`config.mk`:
```
export PLATFORM = asap7
export DESIGN_NAME = multi_scoreboard
export DESIGN_NICKNAME = d
export VERILOG_FILES = /design/src/rtl/multi_scoreboard.sv
export SDC_FILE = /design/constraint.sdc
export NUM_CORES = 1
export LEC_CHECK = 0
export ABC_AREA = 1
export BUFFER_PORTS_ARGS = -buffer_cell BUFx2_ASAP7_75t_R
export CORE_ASPECT_RATIO = 0.8
export CORE_MARGIN = 1.5
export CORE_UTILIZATION = 61
export CORNER = BC
export CTS_CLUSTER_DIAMETER = 20
export DETAILED_ROUTE_END_ITERATION = 7
export HOLD_SLACK_MARGIN = 6.0
export PLACE_DENSITY = 0.87
export SLEW_MARGIN = 10
export SYNTH_ARGS = -nofsm -noshare
export SYNTH_HDL_FRONTEND = slang
export SYNTH_SLANG_ARGS = --single-unit
```
`constraint.sdc`:
```
# times in ps, capacitances in fF
create_clock -name clk -period 480 [get_ports clk]
set_input_delay 96 -clock clk [delete_from_list [all_inputs] [get_ports clk]]
set_output_delay 96 -clock clk [all_outputs]
set_load 5 [all_outputs]
```
`src/rtl/multi_scoreboard.sv`:
```
// Tracks one value pushed into one of several FIFO channels and checks it at the arbitrated output.
// Optional SB_OCC_CHECK_EN: channel overflow/underflow also sets the sticky failure flag.
module multi_scoreboard #(
  parameter int NUM_REQS = 2,
  parameter int WIDTH    = 8,
  parameter int DEPTH    = 8,
  parameter int SELW     = (NUM_REQS > 1) ? $clog2(NUM_REQS) : 1
) (
  input  logic                      clk,
  input  logic                      rst,
  input  logic                      start,
  input  logic [SELW-1:0]           sel,
  input  logic [NUM_REQS-1:0]       push,
  input  logic [NUM_REQS-1:0]       pop,
  input  logic [NUM_REQS*WIDTH-1:0] flat_data_in,
  input  logic [WIDTH-1:0]          data_out,
  output logic                      tracking,
  output logic                      data_out_vld,
  output logic                      prop_signal
);

  localparam int CW = $clog2(DEPTH + 1);
  localparam logic [CW-1:0] OCC_MAX = CW'(DEPTH);

  typedef enum logic [1:0] {
    ST_IDLE  = 2'd0,
    ST_TRACK = 2'd1,
    ST_DONE  = 2'd2
  } state_e;

  state_e            state_q, state_d;
  logic [CW-1:0]     occ_q [NUM_REQS];
  logic [CW-1:0]     occ_d [NUM_REQS];
  logic [CW-1:0]     cnt_q, cnt_d;
  logic [WIDTH-1:0]  magic_q, magic_d;
  logic [SELW-1:0]   chan_q, chan_d;
  logic              fail_q, fail_d;
  logic              vld_q, vld_d;

  logic              sel_ok;
  logic              sel_push;
  logic              sel_pop;
  logic [CW-1:0]     sel_occ;
  logic [WIDTH-1:0]  sel_data;
  logic              chan_pop;
  logic              mismatch;

  // Per-channel occupancy, saturating at 0 and DEPTH.
  always_comb begin
    for (int i = 0; i < NUM_REQS; i++) begin
      occ_d[i] = occ_q[i];
      if (push[i] && !pop[i]) begin
        if (occ_q[i] != OCC_MAX) begin
          occ_d[i] = occ_q[i] + CW'(1);
        end else begin
          occ_d[i] = occ_q[i];
        end
      end else if (pop[i] && !push[i]) begin
        if (occ_q[i] != '0) begin
          occ_d[i] = occ_q[i] - CW'(1);
        end else begin
          occ_d[i] = occ_q[i];
        end
      end else begin
        occ_d[i] = occ_q[i];
      end
    end
  end

  // Mux out the selected channel's strobes, occupancy and data, and the tracked channel's pop.
  always_comb begin
    sel_ok   = 1'b0;
    sel_push = 1'b0;
    sel_pop  = 1'b0;
    sel_occ  = '0;
    sel_data = '0;
    chan_pop = 1'b0;
    for (int i = 0; i < NUM_REQS; i++) begin
      sel_ok   = sel_ok   | (sel == SELW'(i));
      sel_push = sel_push | (push[i] & (sel == SELW'(i)));
      sel_pop  = sel_pop  | (pop[i]  & (sel == SELW'(i)));
      sel_occ  = sel_occ  | ({CW{sel == SELW'(i)}} & occ_q[i]);
      sel_data = sel_data | ({WIDTH{sel == SELW'(i)}} & flat_data_in[i*WIDTH +: WIDTH]);
      chan_pop = chan_pop | (pop[i]  & (chan_q == SELW'(i)));
    end
  end

  // Tracking FSM: capture, count down entries ahead of the magic value, compare once.
  always_comb begin
    state_d  = state_q;
    cnt_d    = cnt_q;
    magic_d  = magic_q;
    chan_d   = chan_q;
    vld_d    = 1'b0;
    mismatch = 1'b0;
    case (state_q)
      ST_IDLE: begin
        if (start && sel_ok && sel_push) begin
          state_d = ST_TRACK;
          magic_d = sel_data;
          chan_d  = sel;
          // A same-cycle pop removes one entry that was ahead of the new value.
          cnt_d   = sel_occ - CW'(sel_pop && (sel_occ != '0));
        end else begin
          state_d = ST_IDLE;
        end
      end
      ST_TRACK: begin
        if (chan_pop) begin
          if (cnt_q != '0) begin
            cnt_d = cnt_q - CW'(1);
          end else begin
            state_d  = ST_DONE;
            vld_d    = 1'b1;
            mismatch = (data_out != magic_q);
          end
        end else begin
          state_d = ST_TRACK;
        end
      end
      ST_DONE: begin
        state_d = ST_DONE;
      end
      default: begin
        state_d = ST_IDLE;
      end
    endcase
  end

`ifdef SB_OCC_CHECK_EN
  logic occ_err;

  // Overflow (full, push, no pop) or underflow (pop while empty) on any channel.
  always_comb begin
    occ_err = 1'b0;
    for (int i = 0; i < NUM_REQS; i++) begin
      occ_err = occ_err
              | (push[i] & ~pop[i] & (occ_q[i] == OCC_MAX))
              | (pop[i] & (occ_q[i] == '0));
    end
  end

  // Sticky failure flag.
  always_comb begin
    fail_d = fail_q | mismatch | occ_err;
  end
`else
  // Sticky failure flag.
  always_comb begin
    fail_d = fail_q | mismatch;
  end
`endif

  // State register.
  always_ff @(posedge clk) begin
    if (rst) begin
      state_q <= ST_IDLE;
      cnt_q   <= '0;
      magic_q <= '0;
      chan_q  <= '0;
      fail_q  <= 1'b0;
      vld_q   <= 1'b0;
      for (int i = 0; i < NUM_REQS; i++) begin
        occ_q[i] <= '0;
      end
    end else begin
      state_q <= state_d;
      cnt_q   <= cnt_d;
      magic_q <= magic_d;
      chan_q  <= chan_d;
      fail_q  <= fail_d;
      vld_q   <= vld_d;
      for (int i = 0; i < NUM_REQS; i++) begin
        occ_q[i] <= occ_d[i];
      end
    end
  end

  assign tracking     = (state_q == ST_TRACK);
  assign data_out_vld = vld_q;
  assign prop_signal  = ~fail_q;

endmodule

```
==> key figures, run 1 <==
Status
  • Status: complete, no violations

Yosys
  • Largest family of logic cells by synthesized area: simple AND/OR/NAND/NOR gates
  • Synth top area cells: DFFHQNx1 28%, NAND2x1 11%, XNOR2x2 7.3%, AO21x1 6.7%, OAI21x1 5.3%
  • Sequential share of the synthesized area: 0.278
  • Area share of the largest cell type after synthesis: 0.278
  • Mapped Nets: 248
  • Adder-cell share of the synthesized area: 0.0156
  • Warnings, synthesis: 1
  • Simple-gate share of the synthesized area: 0.278
  • Top FF cell, synth: DFFHQNx1
  • Synthesized cell area: 26.2 sq um
  • Gate Count Post-Synth: about 210
  • XOR/XNOR share of the synthesized area: 0.0979
  • Yosys reg bits: 25
  • Syn avg cell area: ~0.12 sq um
  • Complex-gate fraction of the synthesized area: 0.256
  • Post-synthesis cell type count: 28
  • Asr flop ratio synth: 0
  • Yosys top cell by area: DFFHQNx1

Timing
  • Final Critical Period: ~240 ps
  • Final count of hold timing violations: 0
  • Tcrit/Tclk final: 0.504
  • Actual slew at the worst max-slew pin: 80.1 ps
  • Setup violators final: 0
  • Slew Viols, Final: 0
  • Rel. slew slack: 0.750
  • Final Skew: 2.88 ps
  • Setup TNS: 0 ps
  • Setup ws final: 238 ps
  • RSZ-0062 raised after global routing: no
  • Fmax: 4.13 GHz

Routing
  • Detailed Route WL: 428 um
  • Drt first pass iters: 2
  • WL M4: 29 um
  • Vias: 1821
  • Final ANT Viol Nets: 0
  • WL per Instance: about 1.5 um
  • Vias/cell: ~6.3
  • Initial DRC count: 20
  • # DRC: 0
  • DR WL M3: 201 um
  • Wl on M2: 169 um

Global route
  • Global-route wire length before repair: 721 um
  • Vias in the first global route: approximately 1.7k
  • Gr usage total: 0.0582
  • Largest net degree at the start of global routing: 20
  • Global route overflow: 0

Worst setup path
  • Critical path fanouts, max: 19
  • CP Capture Type: flop
  • Crit Path Category: input port to flop
  • CP required: ~520 ps
  • CP startpoint kind: input port
  • Critical Path AT: between 200 and 300 ps

Power
  • Clk pwr share: 0.154
  • Combinational fraction of design power: 0.469
  • Switching Share: 0.370
  • Peak VDD IR: 4.06 mV
  • Sequential cell fraction of total power: 0.377
  • Int Pwr: 195 uW
  • Net Switching: between 100 and 150 uW
  • LEAKAGE: 19.0 nW
  • Power Dens Cells: 10400 mW/mm^2

Placed design
  • Worst slack at placement: 192 ps
  • GPL Wtd Cong: around 0.53
  • PortBufs: 34
  • Placed cells: 284
  • Final HPWL DP: 359 um

Floorplan
  • Overall die width: 10.3 um
  • Die ar.: just over 90 sq um
  • I/O pins: 35
  • Initial core utilization: 0.634
  • Site Rows: 21
  • Floorplan core area: 41.3 sq um
  • Die height: ~9 um

Job
  • Max-cap violation count: 0

Clock network
  • Setup Buffers After CTS: 0
  • Clk buf depth: 2
  • Post-cts sizing count: 0
  • CTS sink count: 25
  • Clk pin slew, worst setup/hold paths: 32 ps
  • CTS buffer count: 3
  • Clock Root Buffer: BUFx2
  • Clock Latency Late Sink: around 37 ps
  • H-tree depth: 1
  • CTS tree: built
  • Cts hold-fix bufs: 0

Final layout
  • Nets: 281
  • Antenna Cells: 0
  • Area growth from synthesis to layout: 13.7%
  • Fillers: 223
  • Final Instance Count excl. Fillers: 288
  • Share of cells above drive strength 1: 0.386

Worst hold path
  • Hold Path Class: flop to flop
==> area by class of cell <==
cell class / count / area [sq um] / area share
timing repair buffer: 34 / 2.48 / 0.0832
multi-input combinational: 154 / 17.0 / 0.569
tap: 42 / 1.22 / 0.0411
inverter: 29 / 1.40 / 0.0470
sequential: 25 / 7.29 / 0.245
clock buffer: 4 / 0.452 / 0.0152
==> cells in the mapped netlist (5+ instances only) <==
library cell and instances:
AND2x2 12, AND3x1 7, AO21x1 20, AOI21x1 11
DFFHQNx1 25, INVx1 26, NAND2x1 32, NAND2x2 5
NAND3x1 5, NOR2x1 5, OA211x2 10, OA21x2 8
OAI21x1 12, XNOR2x2 12
==> metal layers <==
layer / global-route usage / share of wire
M2: 0.124 / 0.39
M3: 0.116 / 0.47
M4: 0.0220 / 0.068
M5: 0.0219 / 0.065
M6: 0 / 0
M7: 0 / 0
==> critical path: stages <==
cell and delay, ps:
BUFx2 32, INVx6 18, NAND2x2 14, NAND2x2 8
NAND2x2 32, INVx4 9, OAI21x1 26, NOR3x1 15
NAND2x1 11, AOI21x1 7
==> worst paths after layout <==
kind | start | endpoint | slack, ps | depth (start not counted)
worst min register to register | fail_q | fail_q | 37 | 1
worst max-delay path | sel | cnt_q[3] | 238 | 10
worst max register to register | state_q[0] | cnt_q[3] | 291 | 8
worst min-delay path | fail_q | fail_q | 37 | 1
==> state kept, by name, summed over array words and instances, names as in the netlist <==
name and flops:
data_out_vld 1, fail_q 1, occ_q 8, chan_q 1, cnt_q 4, state_q 2
magic_q 8
==> cell families after synthesis <==
| group | after synthesis |
|---|---|
| compound gates | 63 |
| xor+xnor | 16 |
| flops | 25 |
| buf+inv | 35 |
| simple gates | 73 |
| fa+ha+maj | 2 |
==> layout by cell type (no fill, tap or decap) <==
cell type   n
BUFx2      37
NAND2x1    32
INVx1      26
DFFHQNx1   25
AO21x1     20
XNOR2x2    12
AND2x2     12
OAI21x1    12
AOI21x1    11
OA211x2    10
OA21x2      8
AND3x1      7
NAND2x2     5
NAND3x1     5
NOR2x1      5
XOR2x2      4
OR4x1       2
NOR3x1      2
OR2x2       2
FAx1        2
NOR2x2      1
INVx6       1
INVx4       1
INVx2       1
AOI22x1     1
OAI22x1     1
BUFx12      1
==> metrics by stage <==
step	hold slack [ps]	utilization	area, sq um	power (mW)
floorplan	48.0	-	26.2	0.250
global placement	34.9	0.710	29.3	0.264
detailed placement	35.4	0.710	29.3	0.265
CTS	36.5	0.721	29.8	0.310
global route	38.2	0.721	29.8	0.319
finish	36.6	0.721	29.8	0.310
==> power by group through the flow <==
stage / sequential [mW] / clock, mW / combinational [mW]
3_5_place_dp: 0.120 / 0 / 0.145
5_1_grt: 0.118 / 0.0498 / 0.152
6_report: 0.117 / 0.0476 / 0.145
3_3_place_gp: 0.120 / 0 / 0.144
4_1_cts: 0.117 / 0.0479 / 0.146
2_1_floorplan: 0.118 / 0 / 0.131
(Power assumes the default switching activity.)
==> inputs of run 2 (changes only) <==
--- a/config.mk
+++ b/config.mk
@@ -9,12 +9,12 @@
 export BUFFER_PORTS_ARGS = -buffer_cell BUFx2_ASAP7_75t_R
 export CORE_ASPECT_RATIO = 0.8
 export CORE_MARGIN = 1.5
-export CORE_UTILIZATION = 61
+export CORE_UTILIZATION = 51
 export CORNER = BC
 export CTS_CLUSTER_DIAMETER = 20
 export DETAILED_ROUTE_END_ITERATION = 7
 export HOLD_SLACK_MARGIN = 6.0
-export PLACE_DENSITY = 0.87
+export PLACE_DENSITY = 0.78
 export SLEW_MARGIN = 10
 export SYNTH_ARGS = -nofsm -noshare
 export SYNTH_HDL_FRONTEND = slang
==> constraint.sdc (replaced) <==
# times in ps, capacitances in fF
create_clock -name clk -period 200 [get_ports clk]
set_input_delay 40 -clock clk [delete_from_list [all_inputs] [get_ports clk]]
set_output_delay 40 -clock clk [all_outputs]
set_load 5 [all_outputs]
==> key figures, run 2 (synthesis results as in run 1) <==
Timing
  • Tcrit/Tclk final: 0.911
  • RSZ-0062 raised after global routing: no
  • Final Critical Period: 182 ps
  • Setup TNS: 0 ps (unchanged)
  • Final Skew: 3.08 ps (+0.200 ps)
  • Slew Viols, Final: 0 (unchanged)
  • Actual slew at the worst max-slew pin: 76.3 ps (-3.77 ps)
  • Final count of hold timing violations: 0 (unchanged)
  • Setup ws final: 17.7 ps (-220 ps)
  • Rel. slew slack: 0.761 (+0.0118)
  • Setup violators final: 0 (unchanged)
  • Fmax: around 5.5 GHz

Worst setup path
  • CP Capture Type: output port
  • CP required: 160 ps (-356 ps)
  • Crit Path Category: flop to output port
  • CP startpoint kind: flop
  • Critical Path AT: 142 ps (-136 ps)
  • Critical path fanouts, max: 6 (-13)

Final layout
  • Share of cells above drive strength 1: 0.408 (+0.0217)
  • Area growth from synthesis to layout: 16.6%
  • Final Core Density: 0.615 (-0.106)
  • Commonest non-fill, non-tap cells in the layout: 38 x BUFx2, 32 x NAND2x1, 26 x INVx1
  • Final instance area: 30.5 sq um (+2.5%)
  • Biggest regs: magic_q (8), occ_q (8), cnt_q (4)
  • Commonest non-fill, non-tap cell in the layout: BUFx2
  • Fillers: 291 (+30%)
  • Antenna Cells: 0 (unchanged)
  • Nets: 290 (+3.2%)

Clock network
  • Post-cts sizing count: 0 (unchanged)
  • CTS sink count: 25 (unchanged)
  • Clk buf depth: 2 (unchanged)
  • Cts hold-fix bufs: 0 (unchanged)
  • Clk pin slew, worst setup/hold paths: 31 ps (about the same)
  • Clock Latency Late Sink: 37 ps (about the same)
  • CTS tree: built
  • CTS buffer count: 3 (unchanged)
  • Clock Root Buffer: BUFx2
  • H-tree depth: 1 (unchanged)
  • Setup Buffers After CTS: 0 (unchanged)

Global route
  • Global route overflow: 0 (unchanged)
  • Largest net degree at the start of global routing: 19 (-5.0%)
  • Gr usage total: 0.0538 (-0.00448)
  • Global-route wire length before repair: 737 um (+2.2%)
  • Vias in the first global route: 1756 (+0.86%)

Routing
  • WL per Instance: 1.46 um (-2.1%)
  • WL M4: 24 um (-17%)
  • Vias: 1819 (-0.11%)
  • Final ANT Viol Nets: 0 (unchanged)
  • Initial DRC count: 14 (-30%)
  • # DRC: 0 (unchanged)
  • Vias/cell: 6.04 (-4.4%)
  • Drt first pass iters: 2 (unchanged)
  • DR WL M3: 198 um (-1.5%)
  • Wl on M2: 178 um (+5.3%)
  • Detailed Route WL: 438 um (+2.3%)

Floorplan
  • Floorplan core area: 49.6 sq um (+20%)
  • Site Rows: 23 (+9.5%)
  • Overall die width: 11.0 um (+6.6%)
  • Die height: 9.41 um (+6.2%)
  • I/O pins: 35 (unchanged)
  • Initial core utilization: 0.528 (-0.106)
  • Die ar.: 104 sq um (+13%)

Placed design
  • GPL Wtd Cong: 0.498 (-5.9%)
  • PortBufs: 34 (unchanged)
  • DP Area: 30.3 sq um (+3.1%)
  • Worst slack at placement: 2.15 ps (-190 ps)
  • Final HPWL DP: 368 um (+2.5%)

Worst hold path
  • Hold Path Class: input port to flop

Power
  • Peak VDD IR: 8.38 mV (+110%)
  • Power Dens Cells: 23800 mW/mm^2 (+130%)
  • Power Total: 728 uW (+140%)
  • LEAKAGE: 19.5 nW (+2.5%)

Status
  • Status: complete, no violations

Job
  • Max-cap violation count: 0 (unchanged)
==> run 2: cell count changes in the layout (fill, tap and decap cells not counted), sizes merged <==
cell	previous run	this run
BUF	38	47
==> run 2: final cells by class <==
| cell class | count | area [sq um] | area share |
|---|---|---|---|
| repair buffers | 43 | 3.27 | 0.107 |
| clock buffers | 4 | 0.292 | 0.00955 |
| multi-input cells | 154 | 17.0 | 0.555 |
| well taps | 46 | 1.34 | 0.0439 |
| inverters | 29 | 1.40 | 0.0458 |
| flip-flops and latches | 25 | 7.29 | 0.239 |
==> run 2: critical path: stages, from the launching register on <==
cell,delay (ps)
DFFHQNx1,45
INVx1,17
NOR2x2,17
BUFx2,25
==> run 2: report_power, final <==
part	total, mW	switching, mW	internal, mW
registers	0.280	0.0396	0.241
logic	0.363	0.178	0.184
clock network	0.0848	0.0579	0.0269
total	0.728	0.276	0.452
==> run 2: worst paths after layout <==
path	start	end	slack (ps)	cells past startpoint
max	state_q[1]	tracking	18	3
max reg2reg	state_q[1]	cnt_q[1]	25	7
min	rst	cnt_q[1]	26	3
min reg2reg	fail_q	fail_q	37	1
==> run 2: layer usage <==
metal | up-vias | GRT usage | part of all wire
M1 | 777 | - | -
M2 | 942 | 0.117 | 0.41
M5 | 0 | 0.0240 | 0.082
M7 | - | 0 | 0
M3 | 68 | 0.105 | 0.45
M6 | 0 | 0 | 0
M4 | 32 | 0.0165 | 0.055
==> run 2: metrics by stage <==
stage	std cells	hold WS, ps
after floorplan	214	48.0
after global placement	297	35.1
after detailed placement	297	36.2
after CTS	301	25.4
after global routing	301	25.2
final	301	26.0
==> inputs of run 3 (changes only) <==
--- a/config.mk
+++ b/config.mk
@@ -15,6 +15,7 @@
 export DETAILED_ROUTE_END_ITERATION = 7
 export HOLD_SLACK_MARGIN = 6.0
 export PLACE_DENSITY = 0.78
+export REMOVE_ABC_BUFFERS = 1
 export SLEW_MARGIN = 10
 export SYNTH_ARGS = -nofsm -noshare
 export SYNTH_HDL_FRONTEND = slang
==> key figures, run 3 (synthesis results as in run 1) <==
Worst hold path
  • WHS Path Cells: 3 (unchanged)
  • Hold Path End: cnt_q[1]
  • Hold_sp: rst
  • Hold Path Class: input port to flop

Clock network
  • Clock Latency Late Sink: 38 ps (about the same)
  • Clk pin slew, worst setup/hold paths: 33 ps (+2 ps)
  • Cts hold-fix bufs: 0 (unchanged)
  • Clock Root Buffer: BUFx2
  • Clk buf depth: 2 (unchanged)
  • CTS sink count: 25 (unchanged)
  • CTS buffer count: 3 (unchanged)
  • Post-cts sizing count: 0 (unchanged)
  • H-tree depth: 1 (unchanged)
  • CTS tree: built
  • Setup Buffers After CTS: 0 (unchanged)

Routing
  • Initial DRC count: 22 (+8)
  • Vias: 1835 (+0.88%)
  • Vias/cell: 6.06 (+0.21%)
  • WL per Instance: 1.46 um (+0.47%)
  • # DRC: 0 (unchanged)
  • Detailed Route WL: 443 um (+1.1%)
  • Wl on M2: 179 um (+0.56%)
  • WL M4: 20 um (-17%)
  • DR WL M3: 203 um (+2.5%)
  • Final ANT Viol Nets: 0 (unchanged)
  • Drt first pass iters: 3 (+1)

Floorplan
  • Floorplan core area: 49.6 sq um (unchanged)
  • Site Rows: 23 (unchanged)
  • Initial core utilization: 0.528 (unchanged)
  • I/O pins: 35 (unchanged)
  • Die height: 9.41 um (unchanged)
  • Die ar.: 104 sq um (unchanged)
  • Overall die width: 11.0 um (unchanged)

Placed design
  • PortBufs: 34 (unchanged)
  • DP Area: 30.4 sq um (+0.58%)
  • GPL Wtd Cong: 0.475 (-4.7%)
  • Worst slack at placement: 6.11 ps (+3.96 ps)
  • Final HPWL DP: 373 um (+1.2%)
  • Placed cells: 299 (+0.67%)

Worst setup path
  • Critical path's top delay family: flip-flops
  • Reg-to-Reg End: cnt_q[1]
  • CP required: 160 ps (about the same)
  • R2r worst-path depth: 7 (unchanged)
  • Critical Path AT: 145 ps (+3 ps)
  • Crit path cell chain: INVx1 -> NOR2x2 -> BUFx2
  • Worst path max stage delay: 46 ps (about the same)
  • Crit Path Category: flop to output port
  • Critical path fanouts, max: 6 (unchanged)
  • Worst R2R Setup Slack: 26 ps (about the same)
  • CP max-delay cell: DFFHQNx1
  • Buffers plus inverters on the worst setup path: 2 (unchanged)
  • CP Capture Type: output port
  • CP startpoint kind: flop
  • RR Startpoint: state_q[1]

Job
  • Max-cap violation count: 0 (unchanged)

Final layout
  • Biggest regs: magic_q (8), occ_q (8), cnt_q (4)
  • Antenna Cells: 0 (unchanged)
  • Multi-input gate area: 17.0 sq um (unchanged)
  • Final Instance Count excl. Fillers: 303 (+0.66%)
  • Commonest non-fill, non-tap cells in the layout: 37 x BUFx2, 32 x NAND2x1, 26 x INVx1
  • Area growth from synthesis to layout: 17.9%
  • Share of cells above drive strength 1: 0.412 (+0.00461)
  • Final instance area: 30.9 sq um (+1.1%)
  • Fillers: 276 (-5.2%)
  • Commonest non-fill, non-tap cell in the layout: BUFx2
  • Seq. cell area: 7.29 sq um (unchanged)
  • Final Core Density: 0.622 (+0.00676)
  • Nets: 292 (+0.69%)

Timing
  • RSZ-0062 raised after global routing: no
  • Fmax: 5.41 GHz (-1.4%)
  • Tcrit/Tclk final: 0.924 (+0.0127)
  • Setup TNS: 0 ps (unchanged)
  • Setup ws final: 15.2 ps (-2.54 ps)
  • Final Critical Period: 185 ps (+2.54 ps)
  • Slew Viols, Final: 0 (unchanged)
  • Final Skew: 4.00 ps (+0.911 ps)
  • Actual slew at the worst max-slew pin: 80.6 ps (+4.25 ps)
  • Final count of hold timing violations: 0 (unchanged)
  • Rel. slew slack: 0.748 (-0.0133)
  • Setup violators final: 0 (unchanged)

Global route
  • Vias in the first global route: 1742 (-0.80%)
  • Global-route wire length before repair: 754 um (+2.3%)
  • Largest net degree at the start of global routing: 19 (unchanged)
  • Gr usage total: 0.0548 (+0.000995)
  • Global route overflow: 0 (unchanged)

Status
  • Status: complete, no violations

Power
  • LEAKAGE: 19.8 nW (+1.6%)
  • Peak VDD IR: 9.20 mV (+9.8%)
  • Power Dens Cells: 24600 mW/mm^2 (+3.1%)
## run 3: changes by cell type in the layout (fill, tap and decap cells not counted)
cell and change:
BUFx12 +1, BUFx3 +2, BUFx2 -1
## run 3: power breakdown
part	total (mW)	switching (mW)	internal, mW
Combinational	0.365	0.179	0.185
Sequential	0.280	0.0395	0.241
Clock	0.114	0.0591	0.0546
Total	0.758	0.278	0.480
## run 3: area by class of cell
class / count / area share
Clock buffer: 4 / 0.0146
Inverter: 29 / 0.0453
Multi-Input combinational cell: 154 / 0.549
Sequential cell: 25 / 0.236
Tap cell: 46 / 0.0434
Timing Repair Buffer: 45 / 0.111
## run 3: layer usage
| layer | GRT usage | part of all wire |
|---|---|---|
| M7 | 0 | 0 |
| M6 | 0 | 0 |
| M2 | 0.114 | 0.40 |
| M3 | 0.108 | 0.46 |
| M4 | 0.0138 | 0.045 |
| M5 | 0.0317 | 0.090 |
## run 3: stage by stage
| stage | power, mW | hold WS, ps |
|---|---|---|
| 2_1_floorplan | 0.593 | 34.7 |
| 3_3_place_gp | 0.650 | 35.2 |
| 3_5_place_dp | 0.653 | 35.5 |
| 4_1_cts | 0.762 | 24.4 |
| 5_1_grt | 0.784 | 25.0 |
| 6_report | 0.758 | 23.9 |
## run 3: worst max-delay path by stage
stage / startpoint / to / slack (ps) / cells past startpoint
finish: state_q[1] / tracking / 15 / 3
global route: state_q[1] / tracking / 7 / 3
CTS: state_q[1] / tracking / 15 / 3
detailed placement: pop[1] / occ_q[0][5] / 6 / 8
global placement: pop[1] / occ_q[0][5] / 8 / 8
floorplan: state_q[0] / cnt_q[3] / 22 / 8
## run 3: worst register-to-register path, stage delays in order, from the launching register on
cell and delay (ps):
DFFHQNx1 46, INVx1 17, NOR2x2 18, NAND3x1 24, OAI21x1 26, OAI21x1 17, OAI21x1 11, AOI21x1 9
